$ cat config.mk
export PLATFORM = asap7
export DESIGN_NAME = atm_db_scheduler_flat
export DESIGN_NICKNAME = d
export VERILOG_FILES = /design/src/rtl/atm_pkg.sv /design/src/rtl/atm_db_scheduler_if.sv /design/src/rtl/rr_arbiter.sv /design/src/rtl/atm_db_scheduler.sv /design/src/flat_wrapper.sv
export SDC_FILE = /design/constraint.sdc
export NUM_CORES = 1
export LEC_CHECK = 0
export BUFFER_PORTS_ARGS = -buffer_cell BUFx4_ASAP7_75t_R
export CAP_MARGIN = 20
export CORE_MARGIN = 1
export CORE_UTILIZATION = 55
export CORNER = BC
export CTS_CLUSTER_DIAMETER = 5
export DETAILED_ROUTE_END_ITERATION = 7
export PLACE_DENSITY = 0.87
export SLEW_MARGIN = 20
export SYNTH_ARGS = -nofsm -noshare
export SYNTH_HDL_FRONTEND = slang
export SYNTH_SLANG_ARGS = --single-unit
$ cat constraint.sdc
# times in ps, capacitances in fF
create_clock -name clk -period 394 [get_ports clk]
set_clock_uncertainty 15 [all_clocks]
set_input_delay 0 -clock clk [delete_from_list [all_inputs] [get_ports clk]]
set_output_delay 0 -clock clk [all_outputs]
set_load 5 [all_outputs]
$ cat src/rtl/atm_pkg.sv
// Shared definitions for the ATM account-database scheduler.
// Holds the default widths, the terminal operation encoding and the
// scheduler FSM state encoding.
package atm_pkg;

    localparam int unsigned DefTerminalsNum = 4;
    localparam int unsigned DefCardWidth    = 3;
    localparam int unsigned DefBalanceWidth = 20;
    localparam int unsigned DefUsersNum     = 7;

    typedef enum logic [1:0] {
        OpDeposit  = 2'b00,
        OpWithdraw = 2'b01,
        OpInquiry  = 2'b10,
        OpReserved = 2'b11
    } op_e;

    typedef enum logic [1:0] {
        StIdle,
        StRead,
        StCalc,
        StResp
    } state_e;

    // Width of an index into n items, never less than one bit.
    function automatic int unsigned idx_width(input int unsigned n);
        return (n > 1) ? $clog2(n) : 1;
    endfunction

endpackage

$ cat src/rtl/atm_db_scheduler_if.sv
// Bundle of terminal-side and database-side signals of the scheduler.
//   req/req_card/req_op/req_value : per-terminal requests, slice i = terminal i
//   gnt/rsp_valid                 : one-hot per-terminal pulses
//   rsp_balance/rsp_error         : response payload, valid with rsp_valid
//   db_*                          : synchronous-RAM port (rdata one cycle after rd_en)
// slave  : scheduler side
// master : terminals plus database side
interface atm_db_scheduler_if #(
    parameter int unsigned terminals_num = atm_pkg::DefTerminalsNum,
    parameter int unsigned card_width    = atm_pkg::DefCardWidth,
    parameter int unsigned balance_width = atm_pkg::DefBalanceWidth
);
    logic [terminals_num-1:0]               req;
    logic [terminals_num*card_width-1:0]    req_card;
    logic [terminals_num*2-1:0]             req_op;
    logic [terminals_num*balance_width-1:0] req_value;
    logic [terminals_num-1:0]               gnt;
    logic [terminals_num-1:0]               rsp_valid;
    logic [balance_width-1:0]               rsp_balance;
    logic                                   rsp_error;
    logic                                   db_rd_en;
    logic                                   db_wr_en;
    logic [card_width-1:0]                  db_addr;
    logic [balance_width-1:0]               db_wdata;
    logic [balance_width-1:0]               db_rdata;

    modport slave (
        input  req, req_card, req_op, req_value, db_rdata,
        output gnt, rsp_valid, rsp_balance, rsp_error,
        output db_rd_en, db_wr_en, db_addr, db_wdata
    );

    modport master (
        output req, req_card, req_op, req_value, db_rdata,
        input  gnt, rsp_valid, rsp_balance, rsp_error,
        input  db_rd_en, db_wr_en, db_addr, db_wdata
    );

endinterface

$ cat src/rtl/rr_arbiter.sv
// Round-robin selector: scans req starting at index ptr and wrapping,
// returning the first set bit as a one-hot grant plus its index.
//   req     : request vector
//   ptr     : highest-priority index this cycle
//   gnt     : one-hot grant (all zero when no request)
//   gnt_idx : index of the granted bit
module rr_arbiter #(
    parameter int unsigned n     = 4,
    parameter int unsigned ptr_w = 2
) (
    input  logic [n-1:0]     req,
    input  logic [ptr_w-1:0] ptr,
    output logic [n-1:0]     gnt,
    output logic [ptr_w-1:0] gnt_idx
);

    logic             found;
    logic [ptr_w-1:0] idx;

    always_comb begin
        gnt     = '0;
        gnt_idx = '0;
        found   = 1'b0;
        idx     = '0;
        for (int unsigned k = 0; k < n; k++) begin
            idx = ptr_w'((32'(ptr) + k) % n);
            if (!found && req[idx]) begin
                gnt[idx] = 1'b1;
                gnt_idx  = idx;
                found    = 1'b1;
            end
        end
    end

endmodule

$ cat src/rtl/atm_db_scheduler.sv
// Serialises transactions from several ATM terminals onto one account database.
// One transaction is in flight at a time: grant+read, calculate+write, respond.
//   clk, rst : clock and asynchronous active-high reset
//   bus      : terminal requests/responses and database port (slave side)
module atm_db_scheduler
    import atm_pkg::*;
#(
    parameter int unsigned terminals_num = DefTerminalsNum,
    parameter int unsigned card_width    = DefCardWidth,
    parameter int unsigned balance_width = DefBalanceWidth,
    parameter int unsigned users_num     = DefUsersNum
) (
    input logic               clk,
    input logic               rst,
    atm_db_scheduler_if.slave bus
);

    localparam int unsigned ptr_w = idx_width(terminals_num);

    state_e                   state_q, state_d;
    logic [ptr_w-1:0]         ptr_q, win_idx;
    logic [terminals_num-1:0] arb_gnt, gnt_q, sel_q, rsp_valid_q;
    logic [card_width-1:0]    card_q;
    op_e                      op_q;
    logic [balance_width-1:0] value_q, rsp_balance_q, calc_bal;
    logic [balance_width:0]   sum;
    logic                     rsp_error_q, calc_err, calc_wr, card_ok, take, wr_en;

    rr_arbiter #(
        .n     (terminals_num),
        .ptr_w (ptr_w)
    ) u_rr_arbiter (
        .req     (bus.req),
        .ptr     (ptr_q),
        .gnt     (arb_gnt),
        .gnt_idx (win_idx)
    );

    // The RESP cycle arbitrates exactly like IDLE, so back-to-back grants
    // are three cycles apart instead of four.
    assign take = ((state_q == StIdle) || (state_q == StResp)) && (|bus.req);

    always_comb begin
        state_d = state_q;
        unique case (state_q)
            StIdle:  if (take) state_d = StRead;
            StRead:  state_d = StCalc;
            StCalc:  state_d = StResp;
            StResp:  state_d = take ? StRead : StIdle;
            default: state_d = StIdle;
        endcase
    end

    assign card_ok = 32'(card_q) < users_num;

    always_comb begin
        sum      = {1'b0, bus.db_rdata} + {1'b0, value_q};
        calc_bal = bus.db_rdata;
        calc_err = 1'b0;
        calc_wr  = 1'b0;
        unique case (op_q)
            OpDeposit: begin
                if (sum[balance_width]) begin
                    calc_err = 1'b1;
                end else begin
                    calc_bal = sum[balance_width-1:0];
                    calc_wr  = 1'b1;
                end
            end
            OpWithdraw: begin
                if (value_q > bus.db_rdata) begin
                    calc_err = 1'b1;
                end else begin
                    calc_bal = bus.db_rdata - value_q;
                    calc_wr  = 1'b1;
                end
            end
            OpInquiry:  calc_err = 1'b0;
            OpReserved: calc_err = 1'b1;
        endcase
        // Unknown cards were never read; report zero and never write.
        if (!card_ok) begin
            calc_bal = '0;
            calc_err = 1'b1;
            calc_wr  = 1'b0;
        end
    end

    assign wr_en           = (state_q == StCalc) && calc_wr;
    assign bus.db_rd_en    = (state_q == StRead) && card_ok;
    assign bus.db_wr_en    = wr_en;
    assign bus.db_addr     = card_q;
    assign bus.db_wdata    = wr_en ? calc_bal : '0;
    assign bus.gnt         = gnt_q;
    assign bus.rsp_valid   = rsp_valid_q;
    assign bus.rsp_balance = rsp_balance_q;
    assign bus.rsp_error   = rsp_error_q;

    always_ff @(posedge clk or posedge rst) begin
        if (rst) begin
            state_q       <= StIdle;
            ptr_q         <= '0;
            gnt_q         <= '0;
            sel_q         <= '0;
            rsp_valid_q   <= '0;
            card_q        <= '0;
            op_q          <= OpDeposit;
            value_q       <= '0;
            rsp_balance_q <= '0;
            rsp_error_q   <= 1'b0;
        end else begin
            state_q     <= state_d;
            gnt_q       <= take ? arb_gnt : '0;
            rsp_valid_q <= (state_q == StCalc) ? sel_q : '0;
            if (take) begin
                sel_q   <= arb_gnt;
                card_q  <= bus.req_card[win_idx*card_width +: card_width];
                op_q    <= op_e'(bus.req_op[win_idx*2 +: 2]);
                value_q <= bus.req_value[win_idx*balance_width +: balance_width];
                ptr_q   <= (32'(win_idx) == terminals_num - 1) ? '0 : win_idx + 1'b1;
            end
            if (state_q == StCalc) begin
                rsp_balance_q <= calc_bal;
                rsp_error_q   <= calc_err;
            end
        end
    end

endmodule
$ cat src/flat_wrapper.sv
// flat-port wrapper written by rule: the top's interface ports become plain ports
module atm_db_scheduler_flat import atm_pkg::*;
#(
    parameter int unsigned terminals_num = DefTerminalsNum,
    parameter int unsigned card_width    = DefCardWidth,
    parameter int unsigned balance_width = DefBalanceWidth,
    parameter int unsigned users_num     = DefUsersNum
)
  (clk, rst, bus_req, bus_req_card, bus_req_op, bus_req_value, bus_db_rdata, bus_gnt, bus_rsp_valid, bus_rsp_balance, bus_rsp_error, bus_db_rd_en, bus_db_wr_en, bus_db_addr, bus_db_wdata);
  atm_db_scheduler_if #(.terminals_num(terminals_num), .card_width(card_width), .balance_width(balance_width)) bus_i ();
  input logic clk;
  input logic rst;
  input wire logic [$bits(bus_i.req)-1:0] bus_req;
  input wire logic [$bits(bus_i.req_card)-1:0] bus_req_card;
  input wire logic [$bits(bus_i.req_op)-1:0] bus_req_op;
  input wire logic [$bits(bus_i.req_value)-1:0] bus_req_value;
  input wire logic [$bits(bus_i.db_rdata)-1:0] bus_db_rdata;
  output wire logic [$bits(bus_i.gnt)-1:0] bus_gnt;
  output wire logic [$bits(bus_i.rsp_valid)-1:0] bus_rsp_valid;
  output wire logic [$bits(bus_i.rsp_balance)-1:0] bus_rsp_balance;
  output wire logic [$bits(bus_i.rsp_error)-1:0] bus_rsp_error;
  output wire logic [$bits(bus_i.db_rd_en)-1:0] bus_db_rd_en;
  output wire logic [$bits(bus_i.db_wr_en)-1:0] bus_db_wr_en;
  output wire logic [$bits(bus_i.db_addr)-1:0] bus_db_addr;
  output wire logic [$bits(bus_i.db_wdata)-1:0] bus_db_wdata;
  assign bus_i.req = bus_req;
  assign bus_i.req_card = bus_req_card;
  assign bus_i.req_op = bus_req_op;
  assign bus_i.req_value = bus_req_value;
  assign bus_i.db_rdata = bus_db_rdata;
  assign bus_gnt = bus_i.gnt;
  assign bus_rsp_valid = bus_i.rsp_valid;
  assign bus_rsp_balance = bus_i.rsp_balance;
  assign bus_rsp_error = bus_i.rsp_error;
  assign bus_db_rd_en = bus_i.db_rd_en;
  assign bus_db_wr_en = bus_i.db_wr_en;
  assign bus_db_addr = bus_i.db_addr;
  assign bus_db_wdata = bus_i.db_wdata;
  atm_db_scheduler #(.terminals_num(terminals_num), .card_width(card_width), .balance_width(balance_width), .users_num(users_num)) u_core (.clk(clk), .rst(rst), .bus(bus_i));
endmodule
Word-level counts from Yosys, hierarchy flattened. Index checks and enable logic that the tools add are counted.

Bits in registers: 62. Input bits: 126. Output and inout port bits: 54. Logic and storage cells: 105.

Add/sub/neg operators: 6. Multiply operators: 2. Order comparisons: 10. Eq/ne operators: 8. Shift-type cells: 3. Multiplexer cells: 46. Bitwise operators: 3. Reductions and logical operators: 17.

Operators with widths (count): 20-bit two-way mux (4); 80-bit by 8-bit variable part select with 20-bit output (1); 20-bit one-hot mux with 2 select lines (1); 4-bit two-way mux (6); 20-bit by 20-bit adder with 21-bit output (1); 20-bit > comparator (1); 20-bit subtractor (1); 1-bit two-way mux (18); 2-bit by 3-bit < comparator with 1-bit output (second input constant) (4); 2-bit two-way mux (6); 4-bit bitwise OR (3); 12-bit by 5-bit variable part select with 3-bit output (1); 2-bit == test (second input constant) (5); 1-bit logical AND (10); 1-bit binary-select mux with 2-bit select (4); 1-bit demux with 2-bit select (4); 2-bit by 1-bit greater-or-equal comparator with 1-bit output (second input constant) (4); 2-bit one-hot mux with 4 select lines (1); 8-bit by 4-bit variable part select with 2-bit output (1); 2-bit by 3-bit multiplier with 5-bit output (second input constant) (1); 2-bit by 1-bit adder with 2-bit output (second input constant) (2); 2-bit adder (second input constant) (2); 2-bit by 1-bit == test with 1-bit output (second input constant) (2); 2-bit logical NOT (2); 8 further kinds (10).

Longest topological paths before layout. Gate-level depths: netlist of the first run.

Depth in word-level cells: 14. Mapped depth: 13. Depth with buffers taken out: 12.

By module. A second synthesis of the first run with hierarchy kept.

Cell total of the unflattened synthesis: 847. Area total of the unflattened synthesis: 101.725 um^2.

By module, submodules not included: atm_db_scheduler (instances 1, cells each 815, area an instance 98.225 um^2); rr_arbiter (instances 1, cells each 32, area an instance 3.499 um^2).

Least setup slack after synthesis of the first run. No wires, ideal clock.

Kind: reg2reg. Start point: reg u_core.value_q[1]. End point: reg u_core.rsp_balance_q[9], in the netlist u_core.bus.rsp_balance[9]. Library setup time: 14.7 ps. Arrival: 320.5 ps. Setup slack: 43.8 ps. Stages on the path, launching flop included: 13. Buffers on the path: 1. Path through: DFFASRHQNx1 -> INVx1 -> FAx1 -> MAJx2 -> MAJx2 -> AO211x2 -> AND4x2 -> OA21x2 -> OA21x2 -> BUFx2 -> AO32x1 -> OA21x2 -> OA31x2.

Cells in the longest elaborated chain, start to end: 4. Elaborated cells between the ends (all ways): 7. Classes of those cells: 2 x add/sub; 1 x order compare; 4 x mux.

Ends and longest elaborated chain: start: declaration (line atm_db_scheduler.sv:25) `logic [balance_width-1:0] value_q, rsp_balance_q, calc_bal;`; start signal: assignment (line atm_db_scheduler.sv:119) `value_q <= bus.req_value[win_idx*balance_width +: balance_width];`; 20-bit subtractor (tied with other cells) (line atm_db_scheduler.sv:74) `calc_bal = bus.db_rdata - value_q;`; 20-bit two-way mux (on tied branches) (line atm_db_scheduler.sv:71, atm_db_scheduler.sv:63); 20-bit one-hot mux with 2 select lines * (line atm_db_scheduler.sv:61) `unique case (op_q)`; 20-bit two-way mux * (line atm_db_scheduler.sv:82) `if (!card_ok) begin`; end signal: assignment (line atm_db_scheduler.sv:123) `rsp_balance_q <= calc_bal;`; end: declaration (line atm_db_scheduler.sv:25).

Every way passes the cells marked *; elsewhere a longest branch is shown, timed or not. A chain may end at the register's enable or synchronous reset.

Final worst setup path of the first run.
Start point: reg u_core.value_q[0]. End point: out bus_db_wdata[11].

Cells in the longest elaborated chain, start to end: 6. Elaborated cells between the ends (all ways): 13. Classes of those cells: 2 x add/sub; 1 x order compare; 9 x mux; 1 x reduce/logical.

Ends and longest elaborated chain: 20-bit by 20-bit adder with 21-bit output / 20-bit > comparator (equally long branches) (line atm_db_scheduler.sv:57, atm_db_scheduler.sv:71); 1-bit two-way mux (on tied branches) (line atm_db_scheduler.sv:63, atm_db_scheduler.sv:71); 1-bit one-hot mux with 2 select lines (line atm_db_scheduler.sv:61); 1-bit two-way mux (line atm_db_scheduler.sv:82); 1-bit logical AND (line atm_db_scheduler.sv:89) `assign wr_en = (state_q == StCalc) && calc_wr;`; 20-bit two-way mux * (line atm_db_scheduler.sv:93) `assign bus.db_wdata = wr_en ? calc_bal : '0;`; end: declaration (line flat_wrapper.sv:25) `output wire logic [$bits(bus_i.db_wdata)-1:0] bus_db_wdata;`.

Marked as above.

==> results of run 1 <==
-- power groups by stage --
stage / clock network (uW) / logic, uW / registers, uW
CTS: 200 / 2530 / 529
global placement: 0 / 2200 / 533
detailed placement: 0 / 2220 / 537
finish: 199 / 2630 / 531
floorplan: 0 / 1990 / 473
global route: 207 / 2720 / 539
-- cells in the mapped netlist, types with 7 or more instances --
cell / number / area [sq um]
NAND2x1: 63 / 5.511
INVx1: 130 / 5.686
AO221x1: 7 / 1.021
BUFx3: 7 / 0.6124
AND2x2: 71 / 6.211
OA211x2: 74 / 8.631
AO21x1: 42 / 3.674
NOR2x1: 22 / 1.925
OAI21x1: 32 / 3.732
AO32x1: 16 / 1.866
BUFx2: 49 / 3.572
XNOR2x2: 40 / 6.415
AOI21x1: 8 / 0.9331
DFFASRHQNx1: 62 / 23.50
XOR2x2: 12 / 1.925
OA21x2: 23 / 2.347
AO22x1: 15 / 1.968
AND3x1: 29 / 2.537
OR2x2: 16 / 1.400
MAJx2: 24 / 3.149
OR3x1: 32 / 2.799
-- worst max-delay path: cells and delay by family (launching register included) --
kind / cells / cell delay [ps]
and+or+nand+nor: 3 / 62
adders and majority gates: 3 / 76
AOI/OAI and AO/OA: 5 / 105
DFF: 1 / 48
buffers and inverters: 2 / 38
-- kinds of logic (layout without fill, tap and decap cells) --
logic type	after synthesis	in the layout
DFF	62	62
adders and majority gates	26	26
and+or+nand+nor	250	251
xor gates and xnor gates	56	56
other	1	62
buffers and inverters	189	543
AOI/OAI and AO/OA	254	257
-- layout make-up --
| class | instances | area (sq um) | share of cell area, % |
|---|---|---|---|
| Timing Repair Buffer | 397 | 35.53 | 25.60 |
| Tie cell | 62 | 2.712 | 1.954 |
| Sequential cell | 62 | 23.50 | 16.94 |
| Tap cell | 98 | 2.858 | 2.059 |
| Clock buffer | 12 | 1.560 | 1.124 |
| Inverter | 130 | 5.715 | 4.119 |
| Multi-Input combinational cell | 590 | 66.57 | 47.97 |
| Clock inverter | 4 | 0.3208 | 0.2311 |
-- metal layers --
metal,vias to the layer above,wire [microns],track usage (%),part of all wire [%]
M2,4892,860,28.02,33
M1,3636,-,-,-
M6,0,0,0,0
M7,-,0,0,0
M3,701,1274,25.99,49
M5,0,76,3.236,2.9
M4,92,390,5.722,15
-- stage by stage --
| stage | power, uW | setup TNS (ps) | instances |
|---|---|---|---|
| 2_1_floorplan | 2467 | 0 | 899 |
| 3_3_place_gp | 2736 | 0 | 1126 |
| 3_5_place_dp | 2757 | 0 | 1126 |
| 4_1_cts | 3264 | -28.75 | 1338 |
| 5_1_grt | 3469 | -106.2 | 1355 |
| 6_report | 3360 | -1.513 | 1355 |
-- registers in the layout (all words and copies together) (netlist names), 2 cells and up --
name,cells
u_core.bus.db_addr,3
u_core.bus.gnt,4
u_core.bus.rsp_balance,20
u_core.bus.rsp_valid,4
u_core.op_q,2
u_core.ptr_q,2
u_core.sel_q,4
u_core.state_q,2
u_core.value_q,20
-- worst paths after layout --
check	startpoint	endpoint	slack, ps	depth (start not counted)
worst max-delay path	u_core.value_q[0]	bus_db_wdata[11]	-1	13
worst min-delay path	bus_db_rdata[5]	u_core.bus.rsp_balance[5]	2	5
worst max register to register	u_core.value_q[0]	u_core.bus.rsp_balance[0]	20	15
worst min register to register	u_core.bus.rsp_balance[19]	u_core.bus.rsp_balance[19]	24	1
max in group asynchronous	rst	u_core.value_q[5]	304	4
min in group asynchronous	rst	u_core.bus.rsp_balance[17]	7	4
-- repair_timing --
action,4_1_cts,5_1_grt
hold endpoints to repair,114,0
endpoints found under the setup margin,19,20
pin swaps,8,27
hold buffers,182,0
resized for setup,2,41
cloned,3,1
setup buffers,11,16
==> results.md, run 1 <==
| Parameter | This run |
| --- | --- |
| # Max-Cap Violations | 0 |
| Highest attainable clock frequency | 2530 MHz |
| Most used DFF post-synth | DFFASRHQNx1 |
| # diodes | 0 |
| CP cell instances | NOR2x1, FAx1, MAJx2, MAJx2, AO211x2, AND4x2, OA21x2, OAI21x1, BUFx3, OA211x2, AOI211x1, NOR3x1, BUFx6f |
| Sequential group share of total power | 15.8% |
| Total leakage power | 0.08626 uW |
| Most numerous cell on the critical path | MAJx2 |
| Total detailed-routing wirelength | 2601 microns |
| Clock root buffer | BUFx4 |
| Placed cell areas | 119.7 sq um |
| Post-synthesis adder-cell area fraction | 3.571% |
| Number of hold violations in the final report | 0 |
| Maximum number of pins on one net before global-route repair | 63 |
| Setup repair after global routing missed its margin | yes |
| Worst Tran Pin Value | 221.9 ps |
| Number of placement rows | 49 |
| Worst path max stage delay | 48 ps |
| Startpoint class of the critical path | register |
| Worst-Skew Late Latency | 47 ps |
| Share of synthesized registers carrying an async set or reset | 100.0% |
| IO Port Bufs | 179 |
| Max-slew violation count | 0 |
| Clock buffers created by TritonCTS | 9 |
| Starting DRC count in detailed routing | 225 |
| Sequential element share of the synthesized area | 23.59% |
| Synthesis warning total | 1 |
| Number of nets in the layout | 1380 |
| Area overhead of the layout relative to synthesis | 39.31% |
| Worst IR Drop VDD | 9329 uV |
| Antenna Violating Nets Remaining | 0 |
| Mapped Avg Cell Area | 0.1189 sq um |
| Highest-delay cell along the critical path | DFFASRHQNx1 |
| Hold WC Path Type | in -> reg |
| Core box area | 177.2 sq um |
| Share of final-layout standard cells stronger than drive strength 1 | 56.48% |
| Count of clock tree sinks | 62 |
| Final worst-path cycle share | 100.3% |
| First-pass GRT wire length | 4076 microns |
| Flip-flop and latch count after synthesis | 62 |
| Synthesized instance count | 838 |
| Routed vias | 9321 |
| Maximum clock path buffer count | 2 |
| Number of global-route vias before repair | 8544 |
| CP max FO | 5 |
| HPWL Detailed | 1868 microns |
| Synth unique cells | 42 |
| Die outline width | 15.46 microns |
| Global-route congestion overflow total | 0 |
| Result of the run | finished, violations left |
| PwrDens | 24210 nW/um^2 |
| GPL Wtd Cong | 0.5724 |
| Cell area after synthesis | 99.61 sq um |
| Starting density of the core | 56.22% |
| Clock-pin transition on the worst setup and hold timing paths | 16 ps |
| Clock power share | 5.9% |
| Compound-Gate Fraction of Synth Area | 30.77% |
| Violated checks | negative setup slack |
| Most frequent standard cell in the layout excluding fill and tap cells | BUFx2 |
| Most used cells in the layout excluding fill and tap cells | BUFx2, BUFx4, INVx1 |
| Final hold slack | 2.107 ps |
| Number of ports placed on the die boundary | 180 |
| Critical path endpoint category | output port |
| Worst setup slack after layout | -1.322 ps |
| Final core occ | 78.32% |
| Internal power consumption | 1913 uW |
| WL/cell | 1.920 microns |
| Detail-routed via count per cell | 6.879 |
| Placement-stage worst setup slack | 14.21 ps |
| Final-report setup violation count | 2 |
| Final-layout fill cell count | 826 |
| Residual DRC | 0 |
| Die area | 238.9 sq um |
| Relative slew slack | 30.66% |
| H-Tree Depth | 3 |
| Combinational share of power | 78.3% |
| Dominant combinational cell family by area after synthesis | compound AO/OA/AOI/OAI gates |
| Final min period | 395.3 ps |
| Simple-gate area share of the yosys netlist | 22.60% |
| Switching Power | 1447 uW |
| Number of detailed-route iterations in the first pass | 4 |
| TritonCTS clock tree | built |
| Worst path required time | 379 ps |
| Total non-filler cell area in the finished layout | 138.8 sq um |
| Data arrival time of the critical path | 380 ps |
| Xor and xnor area share after synthesis | 9.075% |
| Die Y | 15.46 microns |
| Setup CP Type | reg -> out |
| Switching power as a share of total power | 43.08% |
| Total routing resource utilization after global routing | 12.90% |
Note: power is estimated with default switching activity, not from simulation.
==> run 2, diff against run 1 <==
- CELL_PAD_IN_SITES_DETAIL_PLACEMENT: unset -> 0
- CELL_PAD_IN_SITES_GLOBAL_PLACEMENT: unset -> 2
- CORE_UTILIZATION: 55 -> 35
- PLACE_DENSITY: 0.87 -> 0.89
==> run 2 against run 1 <==
The flow now finishes without violations. Register-to-register slack better by 26 ps. Global-route usage down 3.8 points. Critical path depth unchanged. Clock power down 7%. Utilization down 28 points. Worst hold slack worse by 0.60 ps.
==> results.md, run 2 (synthesis gave the netlist of run 1 again) <==
| Parameter | This run | Change |
| --- | --- | --- |
| Worst Tran Pin Value | 216.1 ps | -5.816 ps |
| Clock root buffer | BUFx4 |  |
| Number of nets in the layout | 1395 | +1.1% |
| Core box area | 281.1 sq um | +59% |
| IO Port Bufs | 179 | unchanged |
| Clock buffers created by TritonCTS | 9 | unchanged |
| Number of ports placed on the die boundary | 180 | unchanged |
| H-Tree Depth | 3 | unchanged |
| HPWL Detailed | 2054 microns | +10% |
| Share of final-layout standard cells stronger than drive strength 1 | 56.92% | +0.43 points |
| Hold WC Path Type | in -> reg |  |
| Most used cells in the layout excluding fill and tap cells | BUFx2, BUFx4, INVx1 |  |
| Setup repair after global routing missed its margin | yes |  |
| Worst-Skew Late Latency | 49 ps | +2 ps |
| Total leakage power | 0.08601 uW | -0.28% |
| Clock-pin transition on the worst setup and hold timing paths | 19 ps | +3 ps |
| GPL Wtd Cong | 0.5909 | +3.2% |
| Result of the run | finished clean |  |
| Number of hold violations in the final report | 0 | unchanged |
| Global-route congestion overflow total | 0 | unchanged |
| Final-report setup violation count | 0 | -2 |
| Number of placement rows | 62 | +27% |
| Starting DRC count in detailed routing | 222 | -1.3% |
| Worst IR Drop VDD | 5082 uV | -46% |
| Placement-stage worst setup slack | 23.16 ps | +8.953 ps |
| Antenna Violating Nets Remaining | 0 | unchanged |
| Residual DRC | 0 | unchanged |
| Critical path endpoint category | output port |  |
| Worst setup slack after layout | 2.600 ps | +3.921 ps |
| Placed cell areas | 121.0 sq um | +1.1% |
| Die area | 356.1 sq um | +49% |
| First-pass GRT wire length | 4215 microns | +3.4% |
| Most frequent standard cell in the layout excluding fill and tap cells | BUFx2 |  |
| Starting density of the core | 35.43% | -21 points |
| Die Y | 18.87 microns | +22% |
| Number of global-route vias before repair | 8450 | -1.1% |
| Startpoint class of the critical path | register |  |
| Maximum clock path buffer count | 2 | unchanged |
| Highest attainable clock frequency | 2555 MHz | +1.0% |
| Worst path required time | 379 ps | about the same |
| WL/cell | 1.915 microns | -0.25% |
| Routed vias | 9148 | -1.9% |
| Total detailed-routing wirelength | 2673 microns | +2.8% |
| Final min period | 391.4 ps | -3.921 ps |
| Max-slew violation count | 0 | unchanged |
| Data arrival time of the critical path | 376 ps | -4 ps |
| Number of detailed-route iterations in the first pass | 4 | unchanged |
| Count of clock tree sinks | 62 | unchanged |
| # diodes | 0 | unchanged |
| Die outline width | 18.87 microns | +22% |
| Maximum number of pins on one net before global-route repair | 63 | unchanged |
| Total routing resource utilization after global routing | 9.066% | -3.8 points |
| Final core occ | 49.88% | -28 points |
| Total non-filler cell area in the finished layout | 140.2 sq um | +1.1% |
| Detail-routed via count per cell | 6.553 | -4.7% |
| Final worst-path cycle share | 99.34% | -1.0 points |
| Final hold slack | 1.510 ps | -0.5973 ps |
| Setup CP Type | reg -> out |  |
| TritonCTS clock tree | built |  |
| Relative slew slack | 32.48% | +1.8 points |
| PwrDens | 23850 nW/um^2 | -1.5% |
| # Max-Cap Violations | 0 | unchanged |
| Total negative slack | 0 ps | +1.513 ps |
| Area overhead of the layout relative to synthesis | 40.78% |  |
| CP max FO | 9 | +4 |
[run 2: cell count changes in the layout (fill, tap and decap cells not counted), moves of 3 or more]
| cell | previous run | this run |
|---|---|---|
| BUFx3 | 32 | 27 |
| BUFx4f | 9 | 6 |
| BUFx2 | 182 | 200 |
| BUFx4 | 168 | 174 |
[run 2: path summary, 6_finish.rpt]
check / cells after the start / end / slack (ps) / startpoint
max: 13 / bus_db_wdata[17] / 3 / u_core.value_q[0]
min: 7 / u_core.value_q[1] / 2 / bus_req_value[41]
max reg2reg: 12 / u_core.op_q[1] / 45 / u_core.ptr_q[1]
min reg2reg: 1 / u_core.bus.rsp_balance[11] / 24 / u_core.bus.rsp_balance[11]
max in group asynchronous: 4 / u_core.value_q[4] / 308 / rst
min in group asynchronous: 4 / u_core.bus.rsp_balance[19] / 7 / rst
[run 2: timing repair]
item                       4_1_cts  5_1_grt
setup endpoints to repair       18       17
cloned                           4        0
hold endpoints to repair       104        1
pin swaps                        7        6
setup buffers                   10       11
resized for setup                4       25
hold buffers                   199        1
[run 2: where the power goes]
group	leakage [uW]	internal (uW)	switching, uW
logic	0.0777	1420	1210
clock network	0.00130	81.2	104
registers	0.00702	395	134
[run 2: cell type report]
| class | count | area [sq um] |
|---|---|---|
| Fill cell | 1589 | 140.9 |
| Multi-Input combinational cell | 590 | 66.43 |
| Timing Repair Buffer | 412 | 36.58 |
| Sequential cell | 62 | 23.50 |
| Inverter | 130 | 5.715 |
| Tap cell | 124 | 3.616 |
| Tie cell | 62 | 2.712 |
| Clock buffer | 10 | 1.152 |
| Clock inverter | 6 | 0.5249 |
[run 2: routing by layer]
metal	track usage, %	wire length, microns
M7	0	0
M6	0	0
M5	2.291	77
M4	4.021	317
M3	16.18	1148
M2	22.12	1130
[run 2: through the flow]
stage	total power, uW	cells
2_1_floorplan	2467	899
3_5_place_dp	2805	1155
3_3_place_gp	2793	1154
4_1_cts	3312	1384
6_report	3345	1396
5_1_grt	3477	1396
[run 2: critical path: stages, from the launching register on]
cell and delay (ps):
DFFASRHQNx1 51, NOR2x1 16, FAx1 26, MAJx2 23, MAJx2 20, AO211x2 25
AND4x2 30, OA21x2 23, OA21x2 28, BUFx3 18, AND2x2 14, AO221x1 18
AND2x2 18, BUFx6f 13
==> run 3, diff against run 2 <==
- RECOVER_POWER: unset -> 100
==> run 3 against run 2 <==
Sequential power about the same. The run now ends with max-capacitance violations, max-slew violations unresolved. Largest cell class unchanged. Worst hold slack about the same. Power increased by 0.10%. Cell area about the same. Routed wire length about the same. Utilization about the same. Highest routed layer unchanged. Sequential share of layout area about the same.
==> results.md, run 3 (synthesis gave the netlist of run 1 again) <==
| Parameter | This run | Change |
| --- | --- | --- |
| # diodes | 0 | unchanged |
| Maximum number of pins on one net before global-route repair | 63 | unchanged |
| Relative slew slack | -23.39% | -56 points |
| Share of final-layout standard cells stronger than drive strength 1 | 56.76% | -0.16 points |
| Total non-filler cell area in the finished layout | 140.2 sq um | about the same |
| Total routing resource utilization after global routing | 9.066% | unchanged |
| Startpoint class of the critical path | register |  |
| First-pass GRT wire length | 4215 microns | unchanged |
| Setup CP Type | reg -> out |  |
| Total detailed-routing wirelength | 2675 microns | about the same |
| Number of hold violations in the final report | 0 | unchanged |
| Most used cells in the layout excluding fill and tap cells | BUFx2, BUFx4, INVx1 |  |
| Max-slew violation count | 63 | +63 |
| Core box area | 281.1 sq um | unchanged |
| Starting density of the core | 35.43% | unchanged |
| Die outline width | 18.87 microns | unchanged |
| Critical path endpoint category | output port |  |
| TritonCTS clock tree | built |  |
| Routed vias | 9154 | +0.066% |
| Highest-delay cell along the critical path | DFFASRHQNx1 |  |
| Final cell count without fillers | 1396 | unchanged |
| WL/cell | 1.916 microns | about the same |
| HPWL Detailed | 2054 microns | unchanged |
| Detail-routed via count per cell | 6.557 | about the same |
| Clock root buffer | BUFx4 |  |
| Number of detailed-route iterations in the first pass | 4 | unchanged |
| Worst hold stages | 7 | unchanged |
| Result of the run | finished, violations left |  |
| Residual DRC | 0 | unchanged |
| CP max FO | 9 | unchanged |
| IO Port Bufs | 179 | unchanged |
| Worst Tran Pin Value | 394.9 ps | +178.8 ps |
| H-Tree Depth | 3 | unchanged |
| Cells after DPL | 1155 | unchanged |
| # Max-Cap Violations | 1 | +1 |
| Setup repair after global routing missed its margin | yes |  |
| Number of nets in the layout | 1395 | unchanged |
| Worst-Skew Late Latency | 49 ps | about the same |
| Total leakage power | 0.08598 uW | about the same |
| Most frequent standard cell in the layout excluding fill and tap cells | BUFx2 |  |
| Die area | 356.1 sq um | unchanged |
| Final hold slack | 1.511 ps | +0.0006500 ps |
| Worst setup slack after layout | 2.600 ps | +0.0006700 ps |
| Number of ports placed on the die boundary | 180 | unchanged |
| Worst path required time | 379 ps | about the same |
| Count of clock tree sinks | 62 | unchanged |
| Number of placement rows | 62 | unchanged |
| Placed cell areas | 121.0 sq um | unchanged |
| Clock-pin transition on the worst setup and hold timing paths | 19 ps | about the same |
| Clock buffers created by TritonCTS | 9 | unchanged |
| Final min period | 391.4 ps | -0.0006700 ps |
| Area overhead of the layout relative to synthesis | 40.75% | about the same |
| PwrDens | 23880 nW/um^2 | +0.12% |
| Violated checks | max-capacitance violations, max-slew violations |  |
| Data arrival time of the critical path | 376 ps | about the same |
| Antenna Violating Nets Remaining | 0 | unchanged |
| Final-report setup violation count | 0 | unchanged |
| Worst Reg-to-Reg Cells | 13 | +1 |
| Global-route congestion overflow total | 0 | unchanged |
| Highest attainable clock frequency | 2555 MHz | unchanged |
| Final worst-path cycle share | 99.34% | about the same |
| GPL Wtd Cong | 0.5909 | unchanged |
| Placement-stage worst setup slack | 23.16 ps | unchanged |
| CP cell instances | NOR2x1, FAx1, MAJx2, MAJx2, AO211x2, AND4x2, OA21x2, OA21x2, BUFx3, AND2x2, AO221x1, AND2x2, BUFx6f |  |
| Number of global-route vias before repair | 8450 | unchanged |
| Worst path max stage delay | 51 ps | about the same |
| Starting DRC count in detailed routing | 222 | unchanged |
| Hold WC Path Type | in -> reg |  |
| Maximum clock path buffer count | 2 | unchanged |
| Worst IR Drop VDD | 5080 uV | about the same |
| Final-layout fill cell count | 1588 | -0.063% |
| Die Y | 18.87 microns | unchanged |
## run 3: final cells by class
class	count	area, sq um	area share, %
clock inverters	6	0.5249	0.3744
well taps	124	3.616	2.579
inverters	130	5.701	4.066
multi-input cells	590	66.41	47.37
clock buffers	10	1.152	0.8215
tie cells	62	2.712	1.934
flip-flops and latches	62	23.50	16.76
repair buffers	412	36.58	26.09
## run 3: metal layers
| metal | share of wire, % | track usage (%) | wire [microns] | vias to the layer above |
|---|---|---|---|---|
| M7 | 0 | 0 | 0 | - |
| M6 | 0 | 0 | 0 | 0 |
| M5 | 2.9 | 2.291 | 77 | 0 |
| M4 | 12 | 4.021 | 315 | 68 |
| M3 | 43 | 16.18 | 1149 | 503 |
| M2 | 42 | 22.12 | 1132 | 4915 |
| M1 | - | - | - | 3668 |
## run 3: stage by stage
step | TNS, ps | utilization, % | total power, uW
after floorplan | 0 | - | 2467
after global placement | 0 | 42.96 | 2793
after detailed placement | 0 | 43.03 | 2805
after CTS | -0.9937 | 49.29 | 3312
after global routing | -61.78 | 49.87 | 3481
final | 0 | 49.87 | 3348
## run 3: path summary, 6_finish.rpt
check | start | endpoint | slack, ps
max reg2reg | u_core.ptr_q[1] | u_core.op_q[1] | 5
max | u_core.value_q[0] | bus_db_wdata[17] | 3
min in group asynchronous | rst | u_core.bus.rsp_balance[19] | 59
max in group asynchronous | rst | u_core.value_q[4] | 236
min | bus_req_value[41] | u_core.value_q[1] | 2
min reg2reg | u_core.bus.rsp_balance[11] | u_core.bus.rsp_balance[11] | 24
## run 3: power by group
| part | total [uW] | internal [uW] | switching, uW |
|---|---|---|---|
| Sequential | 530 | 396 | 134 |
| Clock | 185 | 81.2 | 104 |
| Combinational | 2630 | 1420 | 1210 |
## run 3: critical path: cells and delay by family, from the launching register on
kind / cells / cell delay (ps)
and+or+nand+nor: 4 / 78
buffers and inverters: 2 / 31
adders and majority gates: 3 / 68
DFF: 1 / 51
AOI/OAI and AO/OA: 4 / 94
## run 3: what timing repair did
action,4_1_cts,5_1_grt
endpoints found under the hold margin,104,1
pin swaps,7,6
resized for setup,4,25
setup buffers,10,11
hold buffers,199,1
cloned,4,0
endpoints found under the setup margin,18,17
